[src/rtl/bgr_startup_ctrl.sv]
// Start-up sequencer for the bandgap reference: kicks the core, blanks while it
// settles, then confirms vbg_ok through a synchroniser and glitch filter.
module bgr_startup_ctrl #(
    parameter int PULSE_CYCLES   = 16,
    parameter int SETTLE_CYCLES  = 1024,
    parameter int TIMEOUT_CYCLES = 4096,
    parameter int MAX_RETRIES    = 3,
    parameter int FILTER_LEN     = 4,
    parameter int CNT_W          = 13
) (
    input  logic       clk_i,
    input  logic       rst_i,
    input  logic       en_i,
    input  logic       vbg_ok_i,
    output logic       porst_o,
    output logic       bgr_ready_o,
    output logic       bgr_fail_o,
    output logic [1:0] retry_cnt_o,
    output logic [2:0] state_o
);

    typedef enum logic [2:0] {
        IDLE   = 3'd0,
        KICK   = 3'd1,
        SETTLE = 3'd2,
        CHECK  = 3'd3,
        READY  = 3'd4,
        FAIL   = 3'd5
    } state_t;

    localparam int FCNT_W = (FILTER_LEN > 1) ? $clog2(FILTER_LEN) : 1;

    localparam logic [CNT_W-1:0]  PULSE_LAST   = CNT_W'(PULSE_CYCLES - 1);
    localparam logic [CNT_W-1:0]  SETTLE_LAST  = CNT_W'(SETTLE_CYCLES - 1);
    localparam logic [CNT_W-1:0]  TIMEOUT_LAST = CNT_W'(TIMEOUT_CYCLES - 1);
    localparam logic [FCNT_W-1:0] FILT_LAST    = FCNT_W'(FILTER_LEN - 1);
    localparam logic [1:0]        RETRY_MAX    = 2'(MAX_RETRIES);

    logic              sync1_q;
    logic              sync2_q;
    logic              okf_q;
    logic              okf_d;
    logic [FCNT_W-1:0] fcnt_q;
    logic [FCNT_W-1:0] fcnt_d;

    state_t            state_q;
    logic [CNT_W-1:0]  timer_q;
    logic [1:0]        retry_q;
    logic              porst_q;
    logic              ready_q;
    logic              fail_q;
    logic              canRetry;

    // Filter counts consecutive synced samples that disagree with ok_f.
    always_comb begin
        okf_d  = okf_q;
        fcnt_d = '0;
        if (sync2_q != okf_q) begin
            if (fcnt_q == FILT_LAST) begin
                okf_d = ~okf_q;
            end else begin
                fcnt_d = fcnt_q + 1'b1;
            end
        end
    end

    always_ff @(posedge clk_i) begin
        if (rst_i) begin
            sync1_q <= 1'b0;
            sync2_q <= 1'b0;
            okf_q   <= 1'b0;
            fcnt_q  <= '0;
        end else begin
            sync1_q <= vbg_ok_i;
            sync2_q <= sync1_q;
            okf_q   <= okf_d;
            fcnt_q  <= fcnt_d;
        end
    end

    assign canRetry = (retry_q < RETRY_MAX);

    // Outputs are updated together with the state so they always match it.
    always_ff @(posedge clk_i) begin
        if (rst_i || !en_i) begin
            state_q <= IDLE;
            timer_q <= '0;
            retry_q <= 2'd0;
            porst_q <= 1'b0;
            ready_q <= 1'b0;
            fail_q  <= 1'b0;
        end else begin
            case (state_q)
                IDLE: begin
                    state_q <= KICK;
                    timer_q <= '0;
                    porst_q <= 1'b1;
                end
                KICK: begin
                    if (timer_q == PULSE_LAST) begin
                        state_q <= SETTLE;
                        timer_q <= '0;
                        porst_q <= 1'b0;
                    end else begin
                        timer_q <= timer_q + 1'b1;
                    end
                end
                SETTLE: begin
                    if (timer_q == SETTLE_LAST) begin
                        state_q <= CHECK;
                        timer_q <= '0;
                    end else begin
                        timer_q <= timer_q + 1'b1;
                    end
                end
                CHECK: begin
                    if (okf_q) begin
                        state_q <= READY;
                        timer_q <= '0;
                        ready_q <= 1'b1;
                    end else if (timer_q == TIMEOUT_LAST) begin
                        timer_q <= '0;
                        if (canRetry) begin
                            state_q <= KICK;
                            porst_q <= 1'b1;
                            retry_q <= retry_q + 2'd1;
                        end else begin
                            state_q <= FAIL;
                            fail_q  <= 1'b1;
                        end
                    end else begin
                        timer_q <= timer_q + 1'b1;
                    end
                end
                READY: begin
                    if (!okf_q) begin
                        timer_q <= '0;
                        ready_q <= 1'b0;
                        if (canRetry) begin
                            state_q <= KICK;
                            porst_q <= 1'b1;
                            retry_q <= retry_q + 2'd1;
                        end else begin
                            state_q <= FAIL;
                            fail_q  <= 1'b1;
                        end
                    end
                end
                FAIL: begin
                    state_q <= FAIL;
                end
                default: begin
                    state_q <= IDLE;
                    timer_q <= '0;
                    porst_q <= 1'b0;
                    ready_q <= 1'b0;
                    fail_q  <= 1'b0;
                end
            endcase
        end
    end

    assign porst_o     = porst_q;
    assign bgr_ready_o = ready_q;
    assign bgr_fail_o  = fail_q;
    assign retry_cnt_o = retry_q;
    assign state_o     = state_q;

endmodule
[config.mk]
export PLATFORM = asap7
export DESIGN_NAME = bgr_startup_ctrl
export DESIGN_NICKNAME = d
export VERILOG_FILES = /design/src/rtl/bgr_startup_ctrl.sv
export SDC_FILE = /design/constraint.sdc
export NUM_CORES = 1
export LEC_CHECK = 0
export BUFFER_PORTS_ARGS = -buffer_cell BUFx2_ASAP7_75t_R
export CAP_MARGIN = 20
export CORE_MARGIN = 1.2
export CORE_UTILIZATION = 59
export CORNER = BC
export DETAILED_ROUTE_END_ITERATION = 12
export PLACE_DENSITY = 0.8
export REMOVE_ABC_BUFFERS = 1
export SLEW_MARGIN = 10
export SYNTH_ARGS = -nofsm -noshare
export SYNTH_HDL_FRONTEND = slang
export SYNTH_SLANG_ARGS = --single-unit
[constraint.sdc]
# times in ps, capacitances in fF
create_clock -name clk_i -period 295 [get_ports clk_i]
set_input_delay 59 -clock clk_i [delete_from_list [all_inputs] [get_ports clk_i]]
set_output_delay 59 -clock clk_i [all_outputs]
set_load 5 [all_outputs]
==> impl_metrics.py, run 1 <==
metrics = {
    "route": {
        "wl_m3_um": 172,
        "first_iter_violations": 28,
        "vias": 1535,
        "wl_m4_um": 28,
        "first_pass_iters": 3,
        "wl_um": 350,
        "via_per_inst": 6.703,
        "m2_length_um": 143,
        "highest_layer": "M5",
        "drc_errors": 0,
        "ant_nets": 0,
        "wl_per_cell_um": 1.528,
    },
    "global_route": {
        "grt-ovfl-total": 0,
        "grt_usage_pct": 6.355,
        "grt_pass1_vias": 1412,
        "grt_pass1_wl_um": 586,
        "grt_max_degree": 18,
    },
    "timing": {
        "max_freq_mhz": 4133,
        "finalWorstSetupSlack_ps": 53.06,
        "worst_hold_slack_ps": 22.61,
        "final_hold_viol_count": 0,
        "setup_viol": 0,
        "worstMarginPinSlew_ps": 73.85,
        "tns_ps": 0,
        "slew_viol_final": 0,
        "maxSlewHeadroom_pct": 76.92,
        "fin_crit_ps": 241.9,
        "skew_ps": 4.352,
        "rsz0062_at_grt": "no",
        "period_share_pct": 82.01,
    },
    "power_and_ir_drop": {
        "leakage_nw": 15.54,
        "ir_worst_vdd_mv": 2.994,
        "cellPowerDensity_mw_per_mm2": 9501,
        "p_total_mw": 0.2210,
    },
    "synthesis": {
        "async_flop_share_pct": 0,
        "synth.cells.most_frequent": "26 x DFFHQNx1, 23 x INVx1, 16 x AND3x1",
        "synth_top_area_cell": "DFFHQNx1",
        "synth_area_leaders": "DFFHQNx1 35%, AND3x1 6.5%, OA21x2 5.2%, AO21x1 4.9%, NAND2x1 4.9%",
        "syn_avg_cell_area_um2": 0.1202,
        "netlist-cell-type-count": 30,
        "synth_cells": 179,
        "ys_warn_count": 1,
        "synth_most_common_cell": "DFFHQNx1",
        "synth_ff_type": "DFFHQNx1",
        "synth_seq_cells": 26,
        "synth_top_area_share_pct": 35.23,
        "synth_area_um2": 21.52,
        "yosysSeqAreaShare_pct": 35.23,
    },
    "placement": {
        "post-place-ws_ps": 51.63,
        "place_area_um2": 22.96,
        "finalWeightedCongestion": 0.5003,
        "io_buffers": 11,
        "dp.cells": 225,
        "dp_hpwl_um": 267.7,
    },
    "cells_and_area": {
        "final_cell_area_um2": 23.26,
        "drive_above_1_share_pct": 32.09,
        "layout.nets": 192,
        "utilization_pct": 68.43,
        "synthToLayoutAreaGrowth_pct": 8.063,
        "fill_cells": 188,
        "layoutNonFillerInstCount": 229,
        "diodes": 0,
    },
    "worst_setup_path": {
        "crit_chain": "OR5x1 > OR4x1 > OA211x2 > OA21x2 > AND5x1 > AO21x2",
        "cp.buffers_inverters": 0,
        "r2r_end": "timer_q[10]$_SDFFE_PP0P_",
        "end_kind": "flop",
        "cp.arrival_ps": 285,
        "cp-startpoint": "timer_q[5]$_SDFFE_PP0P_",
        "r2r_cells": 6,
        "cpMaxStageDelayCell": "DFFHQNx1",
        "cp_top_family": "simple AND/OR/NAND/NOR gates",
        "crit_path_start_kind": "flop",
        "critPathMaxFanout": 14,
        "worstSetupPathType": "flop to flop",
        "r2r_start": "timer_q[5]$_SDFFE_PP0P_",
        "max_stage_delay_ps": 57,
        "worstPathRequired_ps": 338,
        "reg2reg_slack_ps": 53,
    },
    "clocking": {
        "post-cts-setup-buffers": 0,
        "cts.sinks": 26,
        "clkSlewWorstSetupHoldPaths_ps": 35,
        "clkLatencyLatePin_ps": 39,
        "root_buffer": "BUFx2",
        "ctsResizeCount": 0,
        "htree_levels": 1,
        "tritoncts": "done",
        "cts_made_buffers": 3,
        "hold_buffers": 0,
        "clockBufferDepth": 2,
    },
    "min_path": {
        "hold_end": "sync2_q$_SDFF_PP0_",
        "hold_path_depth": 2,
        "hp-class": "input pin to flop",
        "hp-start": "rst_i",
    },
    "die": {
        "core_um2": 33.99,
        "dieArea_um2": 71.22,
        "start_util_pct": 63.32,
        "num_io_pins": 12,
        "rows": 21,
        "die_w_um": 8.439,
        "fp.dieH_um": 8.439,
    },
    "outcome": {
        "outcome": "finished, final reports clean",
    },
    "flow_run": {
        "drv_cap": 0,
    },
}
-- registers in the layout, indices dropped and copies added (netlist names) --
signal       flops
okf_q            1
state_o          3
porst_o          1
timer_q         13
sync1_q          1
retry_cnt_o      2
bgr_fail_o       1
bgr_ready_o      1
sync2_q          1
fcnt_q           2
-- worst max-delay path by stage --
| stage | end | depth (start not counted) |
|---|---|---|
| after detailed placement | timer_q[10]$_SDFFE_PP0P_ | 6 |
| final | timer_q[10]$_SDFFE_PP0P_ | 6 |
| after global placement | timer_q[10]$_SDFFE_PP0P_ | 6 |
| after floorplan | timer_q[10]$_SDFFE_PP0P_ | 6 |
| after CTS | timer_q[10]$_SDFFE_PP0P_ | 6 |
| after global routing | timer_q[10]$_SDFFE_PP0P_ | 6 |
-- cells in the final DEF, fill, tap and decap left out, drive strengths merged --
cell    synthesis  layout
AND2            9       9
AND3           16      16
AND4            4       4
AND5            3       3
AO21           19      19
AO22            1       1
AO32            1       1
AOI221          2       2
BUF             7      14
DFFHQN         26      26
INV            23      24
NAND2          12      12
NAND3           2       2
NOR2           11      11
OA21           11      11
OA211           5       5
OAI21           2       2
OAI22           1       1
OR2             4       4
OR3            11      11
OR4             5       5
OR5             2       2
XOR2            2       2
-- layer usage --
| layer | vias up | track usage [%] |
|---|---|---|
| M7 | - | 0 |
| M6 | 0 | 0 |
| M5 | 0 | 1.307 |
| M4 | 9 | 2.445 |
| M3 | 78 | 12.85 |
| M2 | 809 | 14.33 |
| M1 | 639 | - |
-- logic make-up after synthesis --
kind of cell              after synthesis  synth area share (%)
AOI/OAI and AO/OA                      42                 21.00
xor gates and xnor gates                2                 1.491
buffers and inverters                  30                 7.385
DFF                                    26                 35.23
and+or+nand+nor                        79                 34.89
-- area by class of cell --
class	instances	area, µm²	share of cell area (%)
sequential	26	7.582	32.60
clock inverter	1	0.07290	0.3135
multi-input combinational	123	12.35	53.10
inverter	23	1.006	4.326
tap	42	1.225	5.266
clock buffer	3	0.2187	0.9404
timing repair buffer	11	0.8019	3.448
-- power by group --
group	total (mW)	leakage (nW)	switching (mW)	internal (mW)
Sequential	0.138	4.27	0.00316	0.134
Clock	0.0583	0.179	0.0423	0.0160
Combinational	0.0250	11.1	0.0135	0.0116
-- worst register-to-register path: cells and delay by family, from the launching register on --
kind	cells	stage delay, ps
and+or+nand+nor	3	111
AOI/OAI and AO/OA	3	79
DFF	1	57
Power figures use the tool's default switching activity.
==> run 2, diff against run 1 <==
--- a/config.mk
+++ b/config.mk
@@ -5,13 +5,14 @@
 export SDC_FILE = /design/constraint.sdc
 export NUM_CORES = 1
 export LEC_CHECK = 0
+export ABC_AREA = 1
 export BUFFER_PORTS_ARGS = -buffer_cell BUFx2_ASAP7_75t_R
 export CAP_MARGIN = 20
 export CORE_MARGIN = 1.2
-export CORE_UTILIZATION = 59
+export CORE_UTILIZATION = 54
 export CORNER = BC
 export DETAILED_ROUTE_END_ITERATION = 12
-export PLACE_DENSITY = 0.8
+export PLACE_DENSITY = 0.77
 export REMOVE_ABC_BUFFERS = 1
 export SLEW_MARGIN = 10
 export SYNTH_ARGS = -nofsm -noshare
==> constraint.sdc (replaced) <==
# times in ps, capacitances in fF
create_clock -name clk_i -period 220 [get_ports clk_i]
set_input_delay 44 -clock clk_i [delete_from_list [all_inputs] [get_ports clk_i]]
set_output_delay 44 -clock clk_i [all_outputs]
set_load 5 [all_outputs]
==> run 2 against run 1 <==
Utilization down 6.1 points. Combinational power is 150% higher. Sequential share of layout area shrank 4.1 points. Critical path type unchanged. Largest cell class unchanged. Largest power group unchanged.
==> impl_metrics.py, run 2 <==
metrics = {
    "synthesis": {
        "synth_ff_type": "DFFHQNx1",
        "synth_top_area_share_pct": 31.88,
        "syn_avg_cell_area_um2": 0.1245,
        "async_flop_share_pct": 0,
        "synth_seq_cells": 26,
        "synth_top_area_cell": "DFFHQNx1",
        "synth_cells": 191,
        "synth_area_leaders": "DFFHQNx1 32%, NAND2x1 10%, NOR2x1 8.8%, AOI21x1 6.9%, NAND3x1 5.4%",
        "synth.cells.most_frequent": "28 x NAND2x1, 26 x DFFHQNx1, 24 x NOR2x1",
        "synth_most_common_cell": "NAND2x1",
        "yosysSeqAreaShare_pct": 31.88,
        "ys_warn_count": 1,
        "netlist-cell-type-count": 30,
        "synth_area_um2": 23.78,
    },
    "timing": {
        "period_share_pct": 95.23,
        "skew_ps": 3.011,
        "rsz0062_at_grt": "no",
        "tns_ps": 0,
        "worstMarginPinSlew_ps": 53.68,
        "max_freq_mhz": 4773,
        "maxSlewHeadroom_pct": 83.23,
        "slew_viol_final": 0,
        "final_hold_viol_count": 0,
        "setup_viol": 0,
        "fin_crit_ps": 209.5,
    },
    "clocking": {
        "post-cts-setup-buffers": 0,
        "ctsResizeCount": 0,
        "tritoncts": "done",
        "htree_levels": 1,
        "cts.sinks": 26,
        "clkSlewWorstSetupHoldPaths_ps": 31,
        "clockBufferDepth": 2,
        "cts_made_buffers": 3,
        "clkLatencyLatePin_ps": 37,
        "hold_buffers": 0,
        "root_buffer": "BUFx2",
    },
    "global_route": {
        "grt-ovfl-total": 0,
        "grt_pass1_vias": 1513,
        "grt_max_degree": 14,
        "grt_pass1_wl_um": 650,
        "grt_usage_pct": 6.287,
    },
    "cells_and_area": {
        "synthToLayoutAreaGrowth_pct": 11.83,
        "final_cell_area_um2": 26.59,
        "regMostFlops": "timer_q",
        "largest_reg_flops": 13,
        "most-common-layout-cells": "28 x NAND2x1, 26 x DFFHQNx1, 24 x NOR2x1",
        "diodes": 0,
        "fill_cells": 231,
        "layout.nets": 216,
        "final_common_cell": "NAND2x1",
        "drive_above_1_share_pct": 27.62,
    },
    "route": {
        "first_iter_violations": 19,
        "wl_um": 387,
        "ant_nets": 0,
        "wl_per_cell_um": 1.500,
        "via_per_inst": 6.016,
        "drc_errors": 0,
        "vias": 1552,
        "first_pass_iters": 2,
    },
    "worst_setup_path": {
        "max_stage_delay_ps": 56,
        "worstSetupPathType": "flop to flop",
        "crit_chain": "INVx5 > NOR2x1 > NAND2x1 > AOI21x1 > NOR2x1 > NAND2x2 > BUFx3 > NAND3x1 > AOI21x1",
        "critPathMaxFanout": 5,
        "end_kind": "flop",
        "cp.arrival_ps": 237,
        "cpMaxStageDelayCell": "DFFHQNx1",
        "worstPathRequired_ps": 248,
        "crit_path_start_kind": "flop",
    },
    "outcome": {
        "outcome": "finished, final reports clean",
    },
    "power_and_ir_drop": {
        "ir_worst_vdd_mv": 2.241,
        "switching_share_pct": 30.15,
        "p_clk_share_pct": 22.3,
        "leakage_nw": 16.38,
        "p_switching_mw": 0.09624,
        "seqPwrFrac_pct": 58.2,
        "cellPowerDensity_mw_per_mm2": 12000,
        "combPwrFrac_pct": 19.5,
        "intPower_mw": 0.2230,
        "p_total_mw": 0.3192,
    },
    "die": {
        "rows": 24,
        "die_w_um": 9.036,
        "core_um2": 42.69,
        "dieArea_um2": 81.65,
        "num_io_pins": 12,
        "fp.dieH_um": 9.036,
        "start_util_pct": 55.70,
    },
    "placement": {
        "place_area_um2": 26.38,
        "finalWeightedCongestion": 0.5019,
        "io_buffers": 11,
        "dp_hpwl_um": 321.1,
    },
    "flow_run": {
        "drv_cap": 0,
    },
    "min_path": {
        "hp-class": "input pin to flop",
    },
}
run 2: path summary, 6_finish.rpt:
check	startpoint	end	slack (ps)	cells past startpoint
setup / recovery	state_o[1]$_SDFFE_PP0P_	timer_q[8]$_SDFFE_PP0P_	10	9
hold / removal	rst_i	sync2_q$_SDFF_PP0_	10	2
setup reg to reg	state_o[1]$_SDFFE_PP0P_	timer_q[8]$_SDFFE_PP0P_	10	9
hold reg to reg	sync1_q$_SDFF_PP0_	sync2_q$_SDFF_PP0_	36	1
run 2: layout make-up:
| cell class | count | area [µm²] | share of cell area, % |
|---|---|---|---|
| inverter | 29 | 1.502 | 5.647 |
| sequential | 26 | 7.582 | 28.51 |
| clock buffer | 3 | 0.2187 | 0.8224 |
| multi-input combinational | 133 | 14.39 | 54.11 |
| tap | 48 | 1.400 | 5.263 |
| timing repair buffer | 19 | 1.502 | 5.647 |
run 2: logic make-up after synthesis:
kind of cell	synth area share [%]
AND/OR/NAND/NOR	35.44
AO/OA/AOI/OAI	20.97
buffers and inverters	7.603
flip-flops	31.88
XOR/XNOR	4.108
run 2: power by group through the flow:
stage | Combinational [mW] | Sequential (mW) | Clock (mW)
after floorplan | 0.0517 | 0.192 | 0
after global placement | 0.0615 | 0.193 | 0
after detailed placement | 0.0622 | 0.193 | 0
after CTS | 0.0623 | 0.186 | 0.0721
after global routing | 0.0649 | 0.186 | 0.0758
final | 0.0622 | 0.186 | 0.0711
run 2: metrics by stage:
| step | hold WS, ps | instances | util, % | setup slack, ps |
|---|---|---|---|---|
| final | 9.593 | 258 | 62.30 | 10.49 |
| after CTS | 9.643 | 258 | 62.30 | 11.41 |
| after global routing | 10.24 | 258 | 62.30 | 1.952 |
| after floorplan | 32.41 | 188 | - | 5.257 |
| after global placement | 33.57 | 255 | 61.78 | 15.05 |
| after detailed placement | 32.92 | 255 | 61.78 | 10.39 |
run 2: layer usage:
layer	global-route usage (%)	routed length, µm
M2	13.44	151
M3	13.47	203
M4	1.605	25
M5	1.728	7
M6	0	0
M7	0	0
run 2: worst max-delay path, delay by kind of cell (launching register included):
kind / cells / cell delay, ps
AO/OA/AOI/OAI: 2 / 25
AND/OR/NAND/NOR: 5 / 85
flip-flops: 1 / 56
buffers and inverters: 2 / 32
==> run 3, diff against run 2 <==
--- a/config.mk
+++ b/config.mk
@@ -12,6 +12,7 @@
 export CORE_UTILIZATION = 54
 export CORNER = BC
 export DETAILED_ROUTE_END_ITERATION = 12
+export GPL_TIMING_DRIVEN = 0
 export PLACE_DENSITY = 0.77
 export REMOVE_ABC_BUFFERS = 1
 export SLEW_MARGIN = 10
==> run 3 against run 2 <==
Highest routed layer unchanged. Sequential power about the same. Via count down 1.7%. First-iteration DRC count fell by 47%. Non-clock buffer count stayed put. Combinational power increased by 9.0%. Clock skew grew 0.38 ps.
==> impl_metrics.py, run 3 (same netlist as run 2, synthesis figures left out) <==
metrics = {
    "outcome": {
        "outcome": "finished, final reports clean",
    },
    "clocking": {
        "clkLatencyLatePin_ps": 37,
        "cts.sinks": 26,
        "tritoncts": "done",
        "cts_made_buffers": 3,
        "hold_buffers": 0,
        "clkSlewWorstSetupHoldPaths_ps": 32,
        "htree_levels": 1,
        "root_buffer": "BUFx2",
        "clockBufferDepth": 2,
    },
    "global_route": {
        "use_m4_pct": 1.605,
        "grt_pass1_vias": 1422,
        "use_m2_pct": 12.18,
        "grt.busiest_layer": "M2",
        "grt-ovfl-total": 0,
        "gr-usage-m3_pct": 11.95,
        "grt_max_degree": 16,
        "grt_usage_pct": 5.651,
        "grt_pass1_wl_um": 593,
    },
    "route": {
        "ant_nets": 0,
        "wl_per_cell_um": 1.411,
        "first_iter_violations": 10,
        "via_per_inst": 5.915,
        "vias": 1526,
        "first_pass_iters": 3,
        "wl_um": 364,
        "drc_errors": 0,
    },
    "worst_setup_path": {
        "endpoint": "timer_q[7]$_SDFFE_PP0P_",
        "cp_top_family": "simple AND/OR/NAND/NOR gates",
        "r2r_start": "state_o[1]$_SDFFE_PP0P_",
        "crit_chain": "INVx5 > NOR2x1 > NAND2x1 > AOI21x1 > NOR2x1 > NAND2x2 > BUFx3 > AO21x1 > AND2x2",
        "cpMostUsedCell": "NOR2x1",
        "end_kind": "flop",
        "cp-startpoint": "state_o[1]$_SDFFE_PP0P_",
        "cp.buffers_inverters": 2,
        "worstPathRequired_ps": 250,
        "reg2reg_slack_ps": 7,
        "critPathMaxFanout": 5,
        "worstSetupPathType": "flop to flop",
        "crit_path_start_kind": "flop",
        "r2r_end": "timer_q[7]$_SDFFE_PP0P_",
        "max_stage_delay_ps": 55,
        "cp.depth": 9,
        "cp.arrival_ps": 244,
        "cpMaxStageDelayCell": "DFFHQNx2",
        "r2r_cells": 9,
    },
    "die": {
        "start_util_pct": 55.70,
        "num_io_pins": 12,
        "dieArea_um2": 81.65,
        "die_w_um": 9.036,
        "fp.dieH_um": 9.036,
        "rows": 24,
        "core_um2": 42.69,
    },
    "placement": {
        "post-place-ws_ps": -1.029,
        "dp.cells": 247,
        "finalWeightedCongestion": 0.5129,
        "io_buffers": 11,
        "dp_hpwl_um": 279.4,
        "place_area_um2": 25.68,
    },
    "cells_and_area": {
        "layoutNonFillerInstCount": 258,
        "most-common-layout-cells": "28 x NAND2x1, 24 x NOR2x1, 23 x INVx1",
        "final_common_cell": "NAND2x1",
        "final_cell_area_um2": 26.74,
        "utilization_pct": 62.64,
        "drive_above_1_share_pct": 30.48,
        "regMostFlops": "timer_q",
        "largest_reg_flops": 13,
        "diodes": 0,
        "layout.nets": 216,
        "synthToLayoutAreaGrowth_pct": 12.45,
    },
    "timing": {
        "worstMarginPinSlew_ps": 65.79,
        "maxSlewHeadroom_pct": 79.44,
        "period_share_pct": 96.99,
        "worst_hold_slack_ps": 9.558,
        "max_freq_mhz": 4686,
        "fin_crit_ps": 213.4,
        "skew_ps": 3.394,
        "final_hold_viol_count": 0,
        "slew_viol_final": 0,
        "finalWorstSetupSlack_ps": 6.616,
        "setup_viol": 0,
    },
    "power_and_ir_drop": {
        "leakage_nw": 16.40,
        "cellPowerDensity_mw_per_mm2": 12190,
        "ir_worst_vdd_mv": 3.475,
    },
    "min_path": {
        "hp-class": "input pin to flop",
    },
    "flow_run": {
        "drv_cap": 0,
    },
}
## run 3: metrics by stage
stage | TNS [ps] | power, mW
after global routing | -0.6286 | 0.3335
after floorplan | 0 | 0.2441
after CTS | 0 | 0.3177
final | 0 | 0.3259
after detailed placement | -2.710 | 0.2522
after global placement | 0 | 0.2517
## run 3: layer usage
layer	part of all wire (%)	wire length (µm)
M4	7.7	28
M3	51	187
M6	0	0
M7	0	0
M2	39	141
M5	1.9	7
## run 3: worst min-delay path by stage
stage | end | startpoint | depth (start not counted) | slack (ps)
global placement | sync2_q$_SDFF_PP0_ | sync1_q$_SDFF_PP0_ | 1 | 33
detailed placement | sync2_q$_SDFF_PP0_ | sync1_q$_SDFF_PP0_ | 1 | 34
floorplan | sync2_q$_SDFF_PP0_ | sync1_q$_SDFF_PP0_ | 1 | 32
CTS | sync2_q$_SDFF_PP0_ | rst_i | 2 | 11
finish | sync2_q$_SDFF_PP0_ | rst_i | 2 | 10
global route | sync2_q$_SDFF_PP0_ | rst_i | 2 | 10
## run 3: cell type report
type                       count  area, µm²
clock buffer                   3     0.2187
fill                         238      15.95
inverter                      29      1.502
multi-input combinational    133      14.41
sequential                    26      7.655
tap                           48      1.400
timing repair buffer          19      1.560
## run 3: where the power goes
part	internal, mW	switching (mW)
combinational	0.0273	0.0405
sequential	0.182	0.00421
clock	0.0188	0.0529
total	0.228	0.0976
## run 3: repair_timing
| item | in CTS | in global routing |
|---|---|---|
| cloned | 0 | 0 |
| setup buffers | 0 | 8 |
| pin swaps | 1 | 1 |
| setup endpoints to repair | 3 | 6 |
| gates resized for setup | 2 | 4 |
| endpoints found under the hold margin | 0 | 0 |
